<file path="src/rtl/ip_tx_arbiter.sv">
// Round-robin arbiter sharing the IP transmit send port between UDP transmit and ICMP reply.
// One frame per grant; the next grant waits for the IP layer's end of frame plus an idle gap.
module ip_tx_arbiter #(
  parameter int P_GAP_CYCLES    = 8,
  parameter int P_GRANT_TIMEOUT = 64,
  parameter int P_DONE_TIMEOUT  = 2048
) (
  input  logic        i_clk,
  input  logic        i_rst,
  input  logic        i_udp_req,
  input  logic [15:0] i_udp_len,
  input  logic [7:0]  i_udp_data,
  input  logic        i_udp_last,
  input  logic        i_udp_valid,
  output logic        o_udp_grant,
  input  logic        i_icmp_req,
  input  logic [15:0] i_icmp_len,
  input  logic [7:0]  i_icmp_data,
  input  logic        i_icmp_last,
  input  logic        i_icmp_valid,
  output logic        o_icmp_grant,
  output logic [7:0]  o_send_data,
  output logic [7:0]  o_send_type,
  output logic [15:0] o_send_len,
  output logic        o_send_last,
  output logic        o_send_valid,
  input  logic        i_mac_last,
  output logic        o_busy,
  output logic        o_err
);

  localparam logic [7:0]  TYPE_UDP   = 8'd17;
  localparam logic [7:0]  TYPE_ICMP  = 8'd1;
  localparam logic [15:0] GRANT_LAST = 16'(P_GRANT_TIMEOUT - 1);
  localparam logic [15:0] DONE_LAST  = 16'(P_DONE_TIMEOUT - 1);
  localparam logic [15:0] GAP_LAST   = 16'(P_GAP_CYCLES - 1);

  typedef enum logic [2:0] {
    S_IDLE,
    S_GRANT,
    S_XFER,
    S_WAIT_DONE,
    S_GAP
  } state_t;

  state_t      state_q, state_d;
  logic        owner_q, owner_d;          // 0 = UDP, 1 = ICMP
  logic        last_icmp_q, last_icmp_d;  // last-served requester was ICMP
  logic        udp_grant_q, udp_grant_d;
  logic        icmp_grant_q, icmp_grant_d;
  logic [15:0] len_q, len_d;
  logic [7:0]  type_q, type_d;
  logic [15:0] cnt_q, cnt_d;
  logic [15:0] tmr_q, tmr_d;
  logic [7:0]  send_data_q, send_data_d;
  logic        send_last_q, send_last_d;
  logic        send_valid_q, send_valid_d;
  logic        err_q, err_d;

  logic        own_valid, own_last, stray;
  logic [7:0]  own_data;
  logic [15:0] cnt_inc;
  logic        at_len, closing, frame_err;

  // A frame closes cleanly only when the owner's last flag and the byte count agree.
  function automatic logic len_mismatch(input logic last, input logic reached_len);
    return last != reached_len;
  endfunction

  always_comb begin
    own_valid = owner_q ? i_icmp_valid : i_udp_valid;
    own_last  = owner_q ? i_icmp_last  : i_udp_last;
    own_data  = owner_q ? i_icmp_data  : i_udp_data;
    // In IDLE nobody owns the port, so any byte is unsolicited; afterwards the
    // previous owner's trailing bytes are dropped silently.
    if (state_q == S_IDLE) stray = i_udp_valid | i_icmp_valid;
    else                   stray = owner_q ? i_udp_valid : i_icmp_valid;
    // 16-bit wrap makes a latched length of 0 close at byte 65536.
    cnt_inc = cnt_q + 16'd1;
    at_len  = (cnt_inc == len_q);
    closing = own_last | at_len;
  end

  always_comb begin
    state_d      = state_q;
    owner_d      = owner_q;
    last_icmp_d  = last_icmp_q;
    udp_grant_d  = udp_grant_q;
    icmp_grant_d = icmp_grant_q;
    len_d        = len_q;
    type_d       = type_q;
    cnt_d        = cnt_q;
    tmr_d        = tmr_q;
    send_data_d  = send_data_q;
    send_last_d  = 1'b0;
    send_valid_d = 1'b0;
    frame_err    = 1'b0;

    case (state_q)
      S_IDLE: begin
        if (i_udp_req && (!i_icmp_req || last_icmp_q)) begin
          owner_d     = 1'b0;
          last_icmp_d = 1'b0;
          udp_grant_d = 1'b1;
          len_d       = i_udp_len;
          type_d      = TYPE_UDP;
          cnt_d       = '0;
          tmr_d       = '0;
          state_d     = S_GRANT;
        end else if (i_icmp_req) begin
          owner_d      = 1'b1;
          last_icmp_d  = 1'b1;
          icmp_grant_d = 1'b1;
          len_d        = i_icmp_len;
          type_d       = TYPE_ICMP;
          cnt_d        = '0;
          tmr_d        = '0;
          state_d      = S_GRANT;
        end
      end
      S_GRANT, S_XFER: begin
        if (own_valid) begin
          send_valid_d = 1'b1;
          send_data_d  = own_data;
          send_last_d  = closing;
          cnt_d        = cnt_inc;
          state_d      = S_XFER;
          if (closing) begin
            udp_grant_d  = 1'b0;
            icmp_grant_d = 1'b0;
            tmr_d        = '0;
            frame_err    = len_mismatch(own_last, at_len);
            state_d      = S_WAIT_DONE;
          end
        end else if (state_q == S_GRANT) begin
          if (tmr_q == GRANT_LAST) begin
            udp_grant_d  = 1'b0;
            icmp_grant_d = 1'b0;
            tmr_d        = '0;
            frame_err    = 1'b1;
            state_d      = S_GAP;
          end else begin
            tmr_d = tmr_q + 16'd1;
          end
        end
      end
      S_WAIT_DONE: begin
        if (i_mac_last) begin
          tmr_d   = '0;
          state_d = S_GAP;
        end else if (tmr_q == DONE_LAST) begin
          tmr_d     = '0;
          frame_err = 1'b1;
          state_d   = S_GAP;
        end else begin
          tmr_d = tmr_q + 16'd1;
        end
      end
      S_GAP: begin
        if (tmr_q == GAP_LAST) begin
          tmr_d   = '0;
          state_d = S_IDLE;
        end else begin
          tmr_d = tmr_q + 16'd1;
        end
      end
      default: state_d = S_IDLE;
    endcase

    err_d = frame_err | stray;
  end

  // Registered boundary: arbitration state and the one-cycle output stage.
  always_ff @(posedge i_clk) begin
    if (i_rst) begin
      state_q      <= S_IDLE;
      owner_q      <= 1'b0;
      last_icmp_q  <= 1'b1;
      udp_grant_q  <= 1'b0;
      icmp_grant_q <= 1'b0;
      len_q        <= '0;
      type_q       <= '0;
      cnt_q        <= '0;
      tmr_q        <= '0;
      send_data_q  <= '0;
      send_last_q  <= 1'b0;
      send_valid_q <= 1'b0;
      err_q        <= 1'b0;
    end else begin
      state_q      <= state_d;
      owner_q      <= owner_d;
      last_icmp_q  <= last_icmp_d;
      udp_grant_q  <= udp_grant_d;
      icmp_grant_q <= icmp_grant_d;
      len_q        <= len_d;
      type_q       <= type_d;
      cnt_q        <= cnt_d;
      tmr_q        <= tmr_d;
      send_data_q  <= send_data_d;
      send_last_q  <= send_last_d;
      send_valid_q <= send_valid_d;
      err_q        <= err_d;
    end
  end

  assign o_udp_grant  = udp_grant_q;
  assign o_icmp_grant = icmp_grant_q;
  assign o_send_data  = send_data_q;
  assign o_send_type  = type_q;
  assign o_send_len   = len_q;
  assign o_send_last  = send_last_q;
  assign o_send_valid = send_valid_q;
  assign o_busy       = (state_q != S_IDLE);
  assign o_err        = err_q;

endmodule

</file>
<file path="config.mk">
export PLATFORM = asap7
export DESIGN_NAME = ip_tx_arbiter
export DESIGN_NICKNAME = d
export VERILOG_FILES = /design/src/rtl/ip_tx_arbiter.sv
export SDC_FILE = /design/constraint.sdc
export NUM_CORES = 1
export LEC_CHECK = 0
export CORE_UTILIZATION = 64
export CORNER = BC
export DETAILED_ROUTE_END_ITERATION = 16
export DONT_BUFFER_PORTS = 1
export PLACE_DENSITY_LB_ADDON = 0.3
export SYNTH_ARGS = -nofsm -noshare
export SYNTH_HDL_FRONTEND = slang
export SYNTH_SLANG_ARGS = --single-unit
</file>
<file path="constraint.sdc">
# times in ps, capacitances in fF
create_clock -name i_clk -period 390 [get_ports i_clk]
set_input_delay 39 -clock i_clk [delete_from_list [all_inputs] [get_ports i_clk]]
set_output_delay 39 -clock i_clk [all_outputs]
set_load 5 [all_outputs]
</file>
**Yosys cells after proc, flatten, opt, wreduce, memory -nomap -nowiden**

Index checks and enable logic that the tools add are counted.

- Word-level logic and storage cells: 106
- Bits in registers: 74
- Output and inout bits: 38

- Reductions and logical operators: 18
- Bitwise operators: 5
- Mux-type cells: 49
- $add $sub $neg: 2
- Eq/ne operators: 19

Operator list:

| kind | number |
|---|---|
| $mux W16 | 12 |
| $pmux W16 S4 | 1 |
| $add A16 B1 Y16 const B | 2 |
| $pmux W16 S2 | 1 |
| $mux W3 | 8 |
| $mux W8 | 3 |
| $mux W1 | 20 |
| $eq A16 B11 Y1 const B | 1 |
| $eq A16 B16 Y1 | 1 |
| $eq A16 B3 Y1 const B | 1 |
| $eq A16 B6 Y1 const B | 1 |
| $ne A3 B3 Y1 const B | 4 |
| $pmux W3 S4 | 1 |
| $reduce_and A5 Y1 | 2 |
| $ne A2 B2 Y1 const B | 4 |
| $eq A3 B2 Y1 const B | 2 |
| $pmux W1 S2 | 3 |
| $reduce_and A6 Y1 | 1 |
| $reduce_and A2 Y1 | 2 |
| $reduce_and A4 Y1 | 1 |
| $reduce_bool A2 Y1 | 2 |
| $reduce_bool A4 Y1 | 1 |
| $reduce_or A2 Y1 | 2 |
| $eq A3 B1 Y1 const B | 1 |
| other kinds (13) | 16 |

**Logic depth before layout (Yosys ltp)**

Gate-level depths: netlist of the first run.

- Depth after elaboration: 7
- Gate-level depth with buffers: 12
- Depth with buffers taken out: 8

**Worst setup path after synthesis of the first run**

OpenSTA, ideal clock, no wires.

- Kind: reg-to-reg
- Start: register cnt_q[5]
- End: register tmr_q[5]
- Path buffers: 3
- Library setup time: 10.1 ps
- Cell stages (with the launch flop): 12
- Data arrival time: 292.4 ps
- Clock period less this slack: 302.5 ps
- Data required time: 379.9 ps
- Slack: 87.5 ps
- Path through: DFFHQNx1 OR3x1 BUFx3 OR4x1 BUFx6f XNOR2x2 AND3x1 AND4x1 OA31x2 AOI21x1 BUFx2 OA211x2

- Word-level cells in the longest chain between the ends: 5

RTL lines:

| element | line | RTL |
|---|---|---|
| start: declaration | 53 | `logic [15:0] cnt_q, cnt_d;` |
| start signal: assignment | 197 | `cnt_q <= cnt_d;` |
| $add A16 B1 Y16 | 79 | `cnt_inc = cnt_q + 16'd1;` |
| $eq A16 B16 Y1 | 80 | `at_len = (cnt_inc == len_q);` |
| $or A1 B1 Y1 | 81 | `closing = own_last \| at_len;` |
| $ne A3 B3 Y1 (no line) | n/a |  |
| $reduce_and A4 Y1 (no line) | n/a |  |
| end signal: assignment | 198 | `tmr_q <= tmr_d;` |
| end: declaration | 54 | `logic [15:0] tmr_q, tmr_d;` |

No other way between the ends.
A chain may end at the register's enable or synchronous reset.

**Final worst setup path of the first run**

- Start: register cnt_q[2]
- End: register tmr_q[14]

Same word-level chain as after synthesis.

==> results of run 1 <==
cell type report:
class,instances,area (um2)
Clock inverter,3,0.321
Fill cell,518,30.9
Tie cell,6,0.262
Tap cell,72,2.10
Timing Repair Buffer,10,0.816
Sequential cell,68,19.8
Clock buffer,13,2.08
Inverter,93,4.07
Multi-Input combinational cell,328,36.2
metrics by stage:
step                hold WS [ps]  setup WS (ps)   util  instances  total power, mW
floorplan                   35.2           87.5      -        537            0.989
global placement            36.2           41.8  0.652        573             1.01
detailed placement          36.4           36.4  0.652        573             1.01
CTS                         1.42           36.9  0.678        591             1.27
global route               0.314           19.9  0.680        593             1.30
finish                      1.74           29.2  0.680        593             1.27
how the worst min path moves through the flow:
stage | to | slack, ps | depth (start not counted)
after global routing | o_send_len[11]$_SDFFE_PP0P_ | 0.3 | 3
after floorplan | o_icmp_grant$_SDFFE_PP0P_ | 35 | 1
final | o_send_len[0]$_SDFFE_PP0P_ | 2 | 3
after detailed placement | o_icmp_grant$_SDFFE_PP0P_ | 36 | 1
after global placement | o_icmp_grant$_SDFFE_PP0P_ | 36 | 1
after CTS | o_send_len[12]$_SDFFE_PP0P_ | 1 | 3
critical path, stage by stage, from the launching register on:
cell and delay (ps):
DFFHQNx1 58, OR4x2 59, OR4x1 55, AO211x2 26
AO221x1 20, OR4x1 35, AO31x2 44, OAI21x1 19
OA211x2 22
flip-flops by register name (all words and copies together) (netlist names), 2 cells and up:
signal,cells
o_send_data,8
cnt_q,16
o_send_type,2
state_q,3
o_send_len,16
tmr_q,16
metal layers:
metal / vias up / GRT usage / wire [um]
M7: - / 0 / 0
M3: 306 / 0.199 / 576
M5: 0 / 0.0426 / 61
M4: 70 / 0.0270 / 106
M1: 1770 / - / -
M6: 0 / 0 / 0
M2: 2453 / 0.223 / 450
cell families (layout without fill, tap and decap cells):
kind of cell | Yosys count | after routing | share of synthesized area
and+or+nand+nor | 160 | 160 | 0.236
AOI/OAI and AO/OA | 144 | 144 | 0.272
DFF | 68 | 68 | 0.311
xor gates and xnor gates | 24 | 24 | 0.0607
buffers and inverters | 135 | 119 | 0.120
other | 1 | 6 | 0.000687
where the power goes:
group	internal (mW)	leakage, nW	total, mW	switching, mW
Combinational	0.252	26.2	0.618	0.366
Sequential	0.345	11.1	0.391	0.0466
Clock	0.146	2.11	0.258	0.112
Total	0.743	39.4	1.27	0.524
cells in the final DEF (no fill, tap or decap), types with 13 or more instances in the layout:
cell type,instances
BUFx2,13
OR2x2,13
OR4x1,16
OR3x1,33
AND3x1,13
AOI21x1,21
OA222x2,16
NAND2x1,18
NOR2x1,30
AO21x1,39
XNOR2x2,17
DFFHQNx1,68
INVx1,93
OA211x2,21
OA21x2,13
AND2x2,16
OAI21x1,22
==> run metrics, run 1 <==
status=completed; min Tclk post-route=361 ps; Chip Height=12.0 um; setup TNS=0 ps; Starting Density=0.659; grt ovf=0; Post-CTS Resized=0; drt pass-1 iters=3; layout cell share with drive strength beyond 1=0.265; Post-DP HPWL=869 um; # diodes=0; final setup vio count=0; WP data arrival=400 ps; Syn Inst Count=532; synth top area cells=DFFHQNx1 (31%), INVx1 (6.4%), AO21x1 (5.4%); clock root cell=BUFx2; worst r2r dst=tmr_q[14]$_SDFFE_PP0P_; syn avg cell area=0.120 um2; Setup crit end kind=flop; DR WL/cell=2.02 um; most frequent cells after synthesis=INVx1 (93), DFFHQNx1 (68), AO21x1 (39), BUFx2 (33), OR3x1 (33); library cell with the highest instance count after synthesis=INVx1; DR vias/cell=7.76; first-pass GRT wire length=1940 um; Initial DRC Count=110; Setup CP Type=reg -> reg; Final Cycle Share=0.925; maxcap violations=0; vias in the first global route=4,319; DR DRC count=0; max-slew violations=0; HP Class=in -> reg; Crit. Startpoint=cnt_q[2]$_SDFFE_PP0P_; worst relative slew slack=0.486; die area=143 um2; worst slew pin tran=between 150 and 200 ps; worst skew pair latency=49 ps; sequential share of the synthesized area=0.311; ys async rst share=0; VDD IR-drop max=about 7.7 mV; Port Buffers=0; Worst Reg-to-Reg Cells=8; Clk pin slew, worst setup/hold paths=31 ps; cell taking the most area after synthesis=DFFHQNx1; core area=96.6 um2; unrepaired setup endpoints after global routing=no; die width=between 10 and 15 um; Worst R2R Setup Slack=29 ps; post-CTS setup buffer count=0; post-route cell area=65.7 um2; Worst R2R Start=cnt_q[2]$_SDFFE_PP0P_; worst-path fanout max=28; Pleak=39.4 nW; GPL Wtd Cong=approximately 0.53; CTS tree=done; Worst Hold Launch=i_icmp_len[0]; CP Launch Type=flop; Top FF cell, synth=DFFHQNx1; Yosys reg bits=68; Synthesis Warnings=1; Peak Freq=about 2800 MHz; Sink Count=68; routed wire length=1200 um; P per Cell Area=19,300 mW/mm2; GRT Overall Usage=0.101; nets=573; area of the mapped netlist=63.7 um2; Yosys cell types=37; Site Rows=36; Synth-to-Final Area Change=3.09%; Hold Violations, Final=0; Num CTS Buffers=9; vias after detailed routing=4,599; clock skew=4.59 ps; largest net degree at the start of global routing=34; antenna-violating nets left=0; placed cell areas=63.0 um2; H-Tree Depth=3; hold_buf cts=2; Worst Setup EP=tmr_q[14]$_SDFFE_PP0P_; post-synth top area share=0.311; Ports=95; worst path required time=approximately 430 ps; CTS max path bufs=2
Power figures use the tool's default switching activity.
==> run 2, diff against run 1 <==
--- a/config.mk
+++ b/config.mk
@@ -5,7 +5,7 @@
 export SDC_FILE = /design/constraint.sdc
 export NUM_CORES = 1
 export LEC_CHECK = 0
-export CORE_UTILIZATION = 64
+export CORE_UTILIZATION = 65
 export CORNER = BC
 export DETAILED_ROUTE_END_ITERATION = 16
 export DONT_BUFFER_PORTS = 1
==> constraint.sdc (replaced) <==
# times in ps, capacitances in fF
create_clock -name i_clk -period 470 [get_ports i_clk]
set_input_delay 47 -clock i_clk [delete_from_list [all_inputs] [get_ports i_clk]]
set_output_delay 47 -clock i_clk [all_outputs]
set_load 5 [all_outputs]
==> run metrics, run 2 (same netlist as run 1, synthesis figures left out) <==
status=completed; setup TNS=0 ps (unchanged); drt pass-1 iters=4 (+1); Initial DRC Count=164 (+49%); routed wire length=1240 um (+3.5%); worst slew pin tran=119 ps (-45.4 ps); Num CTS Buffers=9 (unchanged); setup ws final=115 ps (+85.5 ps); HP Class=in -> reg; DR vias/cell=7.72 (-0.46%); layout cell share with drive strength beyond 1=0.259 (-0.00569); grt ovf=0 (unchanged); Sink Count=68 (unchanged); Setup crit end kind=flop; WHS Endpoint=cnt_q[8]$_SDFFE_PP0P_; clock root cell=BUFx2; vias in the first global route=4,192 (-2.9%); core area=95.5 um2 (-1.1%); vias after detailed routing=4,547 (-1.1%); maxcap violations=0 (unchanged); CP Launch Type=flop; max-slew violations=0 (unchanged); GRT Overall Usage=0.108 (+0.00745); Site Rows=36 (unchanged); worst hold path cell count=2 (-1); clock skew=3.84 ps (-0.745 ps); Worst R2R Start=cnt_q[2]$_SDFFE_PP0P_; die area=142 um2 (-1.3%); post-route cell area=64.8 um2 (-1.2%); CTS max path bufs=2 (unchanged); multi-input logic area=36.2 um2 (unchanged); worst r2r dst=tmr_q[5]$_SDFFE_PP0P_; worst path required time=508 ps (+79 ps); # diodes=0 (unchanged); Setup CP Type=reg -> reg; Crit. Startpoint=cnt_q[2]$_SDFFE_PP0P_; post-route insts no fill=589 (-0.67%); WP data arrival=394 ps (-6 ps); final setup vio count=0 (unchanged); Pleak=38.4 nW (-2.5%); # fillers=514 (-0.77%); most common cell after layout, fill and taps aside=INVx1; Post-DP HPWL=881 um (+1.4%); WHS=4.06 ps (+2.31 ps); DP Cell Count=569 (-0.70%); Worst R2R Setup Slack=115 ps (+85 ps); DR WL/cell=2.10 um (+4.2%); Synth-to-Final Area Change=1.81%; Final Cycle Share=0.756 (-0.169); VDD IR-drop max=4.58 mV (-41%); first-pass GRT wire length=1950 um (+0.36%); Worst Reg-to-Reg Cells=8 (unchanged); register area=19.8 um2 (unchanged); Ports=95 (unchanged); die width=11.9 um (-0.64%); min Tclk post-route=355 ps (-5.45 ps); Hold Violations, Final=0 (unchanged); placed cell areas=62.6 um2 (-0.56%); GPL Wtd Cong=0.551 (+3.2%); Peak Freq=2810 MHz (+1.5%); Starting Density=0.667 (+0.00725); DR DRC count=0 (unchanged); post-CTS setup buffer count=0 (unchanged); antenna-violating nets left=0 (unchanged); Worst Hold Launch=i_rst; worst relative slew slack=0.628 (+0.142); Place WS=119 ps (+83.0 ps); worst-path fanout max=28 (unchanged); commonest cells after routing, fill and taps aside=INVx1 (93), DFFHQNx1 (68), AO21x1 (39); Clk pin slew, worst setup/hold paths=25 ps (-6 ps); unrepaired setup endpoints after global routing=no; H-Tree Depth=3 (unchanged); CTS tree=done; nets=569 (-0.70%); P per Cell Area=15,600 mW/mm2 (-19%); largest net degree at the start of global routing=29 (-15%); Chip Height=11.9 um (-0.64%); hold_buf cts=4 (+2); worst skew pair latency=47 ps (-2 ps); Post-CTS Resized=0 (unchanged); Port Buffers=0 (unchanged)
-- run 2: cell types whose count changed in the layout (fill, tap and decap cells not counted), sizes merged --
cell / before / now
BUF: 23 / 21
INV: 96 / 94
-- run 2: layout make-up --
type | instances | share of cell area
Sequential cell | 68 | 0.306
Clock inverter | 1 | 0.00112
Tie cell | 6 | 0.00405
Timing Repair Buffer | 6 | 0.00720
Tap cell | 72 | 0.0324
Multi-Input combinational cell | 328 | 0.558
Inverter | 93 | 0.0627
Clock buffer | 15 | 0.0288
-- run 2: through the flow --
step	power, mW	utilization
3_3_place_gp	0.831	0.655
5_1_grt	1.04	0.679
4_1_cts	1.01	0.679
6_report	1.01	0.679
3_5_place_dp	0.837	0.655
2_1_floorplan	0.821	-
-- run 2: worst max-delay path by stage --
stage	endpoint	slack (ps)	cells past startpoint
CTS	tmr_q[14]$_SDFFE_PP0P_	121	8
global placement	tmr_q[4]$_SDFFE_PP0P_	123	8
finish	tmr_q[5]$_SDFFE_PP0P_	115	8
global route	tmr_q[5]$_SDFFE_PP0P_	107	8
floorplan	tmr_q[5]$_SDFFE_PP0P_	167	11
detailed placement	tmr_q[14]$_SDFFE_PP0P_	119	8
-- run 2: power by group --
| group | leakage, nW | internal (mW) | switching, mW | total, mW |
|---|---|---|---|---|
| Combinational | 25.7 | 0.206 | 0.304 | 0.510 |
| Sequential | 11.1 | 0.286 | 0.0392 | 0.325 |
| Clock | 1.57 | 0.0962 | 0.0813 | 0.178 |
-- run 2: worst max-delay path, stage by stage, from the launching register on --
cell,delay [ps]
DFFHQNx1,56
OR4x2,58
OR4x1,54
AO211x2,26
AO221x1,20
OR4x1,35
AO31x2,45
OAI21x1,19
OA211x2,21
-- run 2: routing by layer --
metal | up-vias | track usage | routed length, um
M1 | 1762 | - | -
M2 | 2417 | 0.239 | 438
M3 | 295 | 0.212 | 585
M4 | 73 | 0.0321 | 132
M5 | 0 | 0.0467 | 82
M6 | 0 | 0 | 0
M7 | - | 0 | 0
==> run 3, diff against run 2 <==
--- a/config.mk
+++ b/config.mk
@@ -5,7 +5,7 @@
 export SDC_FILE = /design/constraint.sdc
 export NUM_CORES = 1
 export LEC_CHECK = 0
-export CORE_UTILIZATION = 65
+export CORE_UTILIZATION = 58
 export CORNER = BC
 export DETAILED_ROUTE_END_ITERATION = 16
 export DONT_BUFFER_PORTS = 1
==> constraint.sdc (replaced) <==
# times in ps, capacitances in fF
create_clock -name i_clk -period 291 [get_ports i_clk]
set_input_delay 29.1 -clock i_clk [delete_from_list [all_inputs] [get_ports i_clk]]
set_output_delay 29.1 -clock i_clk [all_outputs]
set_load 5 [all_outputs]
==> run metrics, run 3 (same netlist as run 1, synthesis figures left out) <==
Pleak=45.9 nW (+20%); min Tclk post-route=284 ps (-71.6 ps); # diodes=0 (unchanged); Num CTS Buffers=9 (unchanged); Clock power frac=0.195 (+0.020); post-route cell area=71.7 um2 (+11%); P per Cell Area=25,300 mW/mm2 (+62%); DR vias/cell=7.30 (-5.4%); net switching power figure=722 uW (+70%); Synth-to-Final Area Change=12.6%; Place WS=3.21 ps (-116 ps); HP Class=in -> reg; Logic pwr share=0.523 (+0.019); post-route insts no fill=669 (+14%); worst slew pin tran=158 ps (+39.1 ps); Pwr Total=1.81 mW (+79%); Clk pin slew, worst setup/hold paths=27 ps (+2 ps); drt pass-1 iters=4 (unchanged); Final Cycle Share=0.975 (+0.219); die width=12.5 um (+4.9%); M3 WL post-DR=698 um (+19%); GPL Wtd Cong=0.537 (-2.6%); worst-path fanout max=6 (-79%); WP data arrival=321 ps (-73 ps); Routed M2 length=441 um (+0.68%); Largest stage delay, worst path=42 ps (-16 ps); DP Cell Count=607 (+6.7%); routed wire length=1360 um (+10%); commonest cells after routing, fill and taps aside=INVx1 (93), DFFHQNx1 (67), BUFx2 (52); vias after detailed routing=4,884 (+7.4%); clock root cell=BUFx2; first-pass GRT wire length=2160 um (+11%); Sink Count=68 (unchanged); Initial DRC Count=146 (-11%); CTS max path bufs=2 (unchanged); vias in the first global route=4,829 (+15%); worst path required time=328 ps (-180 ps); GRT Overall Usage=0.109 (+0.000983); Int Pwr=1.09 mW (+86%); CP max-delay cell=OR5x1; # fillers=551 (+7.2%); CP delay by family, top=simple AND/OR/NAND/NOR gates; Chip Height=12.5 um (+4.9%); Setup crit end kind=flop; Hold Violations, Final=0 (unchanged); switch share=0.398 (-0.0210); maxcap violations=0 (unchanged); Peak Freq=3520 MHz (+25%); largest net degree at the start of global routing=35 (+21%); Setup CP Type=reg -> reg; die area=156 um2 (+10%); sequential share of power=0.282 (-0.039); fin util=0.670 (-0.00828); CP Launch Type=flop; DR DRC count=0 (unchanged); CTS tree=done; unrepaired setup endpoints after global routing=no; Ports=95 (unchanged); max-slew violations=0 (unchanged); grt ovf=0 (unchanged); worst relative slew slack=0.506 (-0.122); DR WL/cell=2.04 um (-3.1%); Port Buffers=0 (unchanged); Critical Path, Cell by Cell=BUFx3, OR5x1, XNOR2x2, OR3x1, AO21x1, OR4x1, BUFx3, AND3x1, OR4x1, AOI21x1; M4 WL=155 um (+17%); Starting Density=0.596 (-0.0711); setup ws final=7.25 ps (-107 ps); Site Rows=38 (+5.6%); worst skew pair latency=48 ps (+2 ps); VDD IR-drop max=12.2 mV (+170%); H-Tree Depth=3 (unchanged); top routing layer in use=M5; most common cell after layout, fill and taps aside=INVx1; final setup vio count=0 (unchanged); status=completed; clock skew=4.26 ps (+0.419 ps); CP Buf/Inv Count=2 (+2); Post-CTS Resized=0 (unchanged); placed cell areas=65.8 um2 (+5.1%); antenna-violating nets left=0 (unchanged); nets=645 (+13%); Post-DP HPWL=978 um (+11%); core area=107 um2 (+12%); layout cell share with drive strength beyond 1=0.356 (+0.0966)
==> run 3: path summary, 6_finish.rpt <==
kind | endpoint | slack [ps] | cells after the start | startpoint
max | o_icmp_grant$_SDFFE_PP0P_ | 7 | 10 | cnt_q[4]$_SDFFE_PP0P_
min | o_err$_SDFF_PP0_ | 5 | 3 | i_icmp_valid
max reg2reg | o_icmp_grant$_SDFFE_PP0P_ | 7 | 10 | cnt_q[4]$_SDFFE_PP0P_
min reg2reg | o_udp_grant$_SDFFE_PP0P_ | 37 | 1 | o_udp_grant$_SDFFE_PP0P_
==> run 3: final cells by class <==
type                    instances  area (um2)  share of cell area
multi-input cells             328        36.2               0.505
tie cells                       6       0.262             0.00366
clock buffers                  14        2.32              0.0323
repair buffers                 82        6.66              0.0929
flip-flops and latches         68        19.8               0.277
clock inverters                 2       0.146             0.00203
well taps                      76        2.22              0.0309
inverters                      93        4.07              0.0567
==> run 3: per-layer routing <==
layer  global-route usage  up-vias
M1                      -     1914
M2                  0.218     2588
M3                  0.236      313
M4                 0.0366       69
M5                 0.0393        0
M6                      0        0
M7                      0        -
==> run 3: per-stage QoR <==
stage,setup TNS (ps),hold slack (ps)
global placement,0,31.3
floorplan,-50.8,35.2
global route,0,1.64
detailed placement,0,33.3
CTS,0,0.206
finish,0,5.27
==> run 3: power groups by stage <==
stage          combinational, mW  sequential, mW  clock, mW
4_1_cts                    0.937           0.511      0.355
3_3_place_gp               0.869           0.525          0
3_5_place_dp               0.877           0.526          0
5_1_grt                    0.983           0.515      0.367
6_report                   0.948           0.511      0.354
2_1_floorplan              0.811           0.515          0
==> run 3: repair_timing <==
action | in CTS | in global routing
hold buffers | 41 | 2
hold endpoints to repair | 42 | 9
setup buffers | 0 | 3
setup endpoints to repair | 0 | 13
==> run 3: worst register-to-register path: stages, from the launching register on <==
cell and delay, ps:
DFFHQNx1 42, BUFx3 20, OR5x1 43, XNOR2x2 23, OR3x1 24, AO21x1 18, OR4x1 31, BUFx3 17
AND3x1 18, OR4x1 29, AOI21x1 9
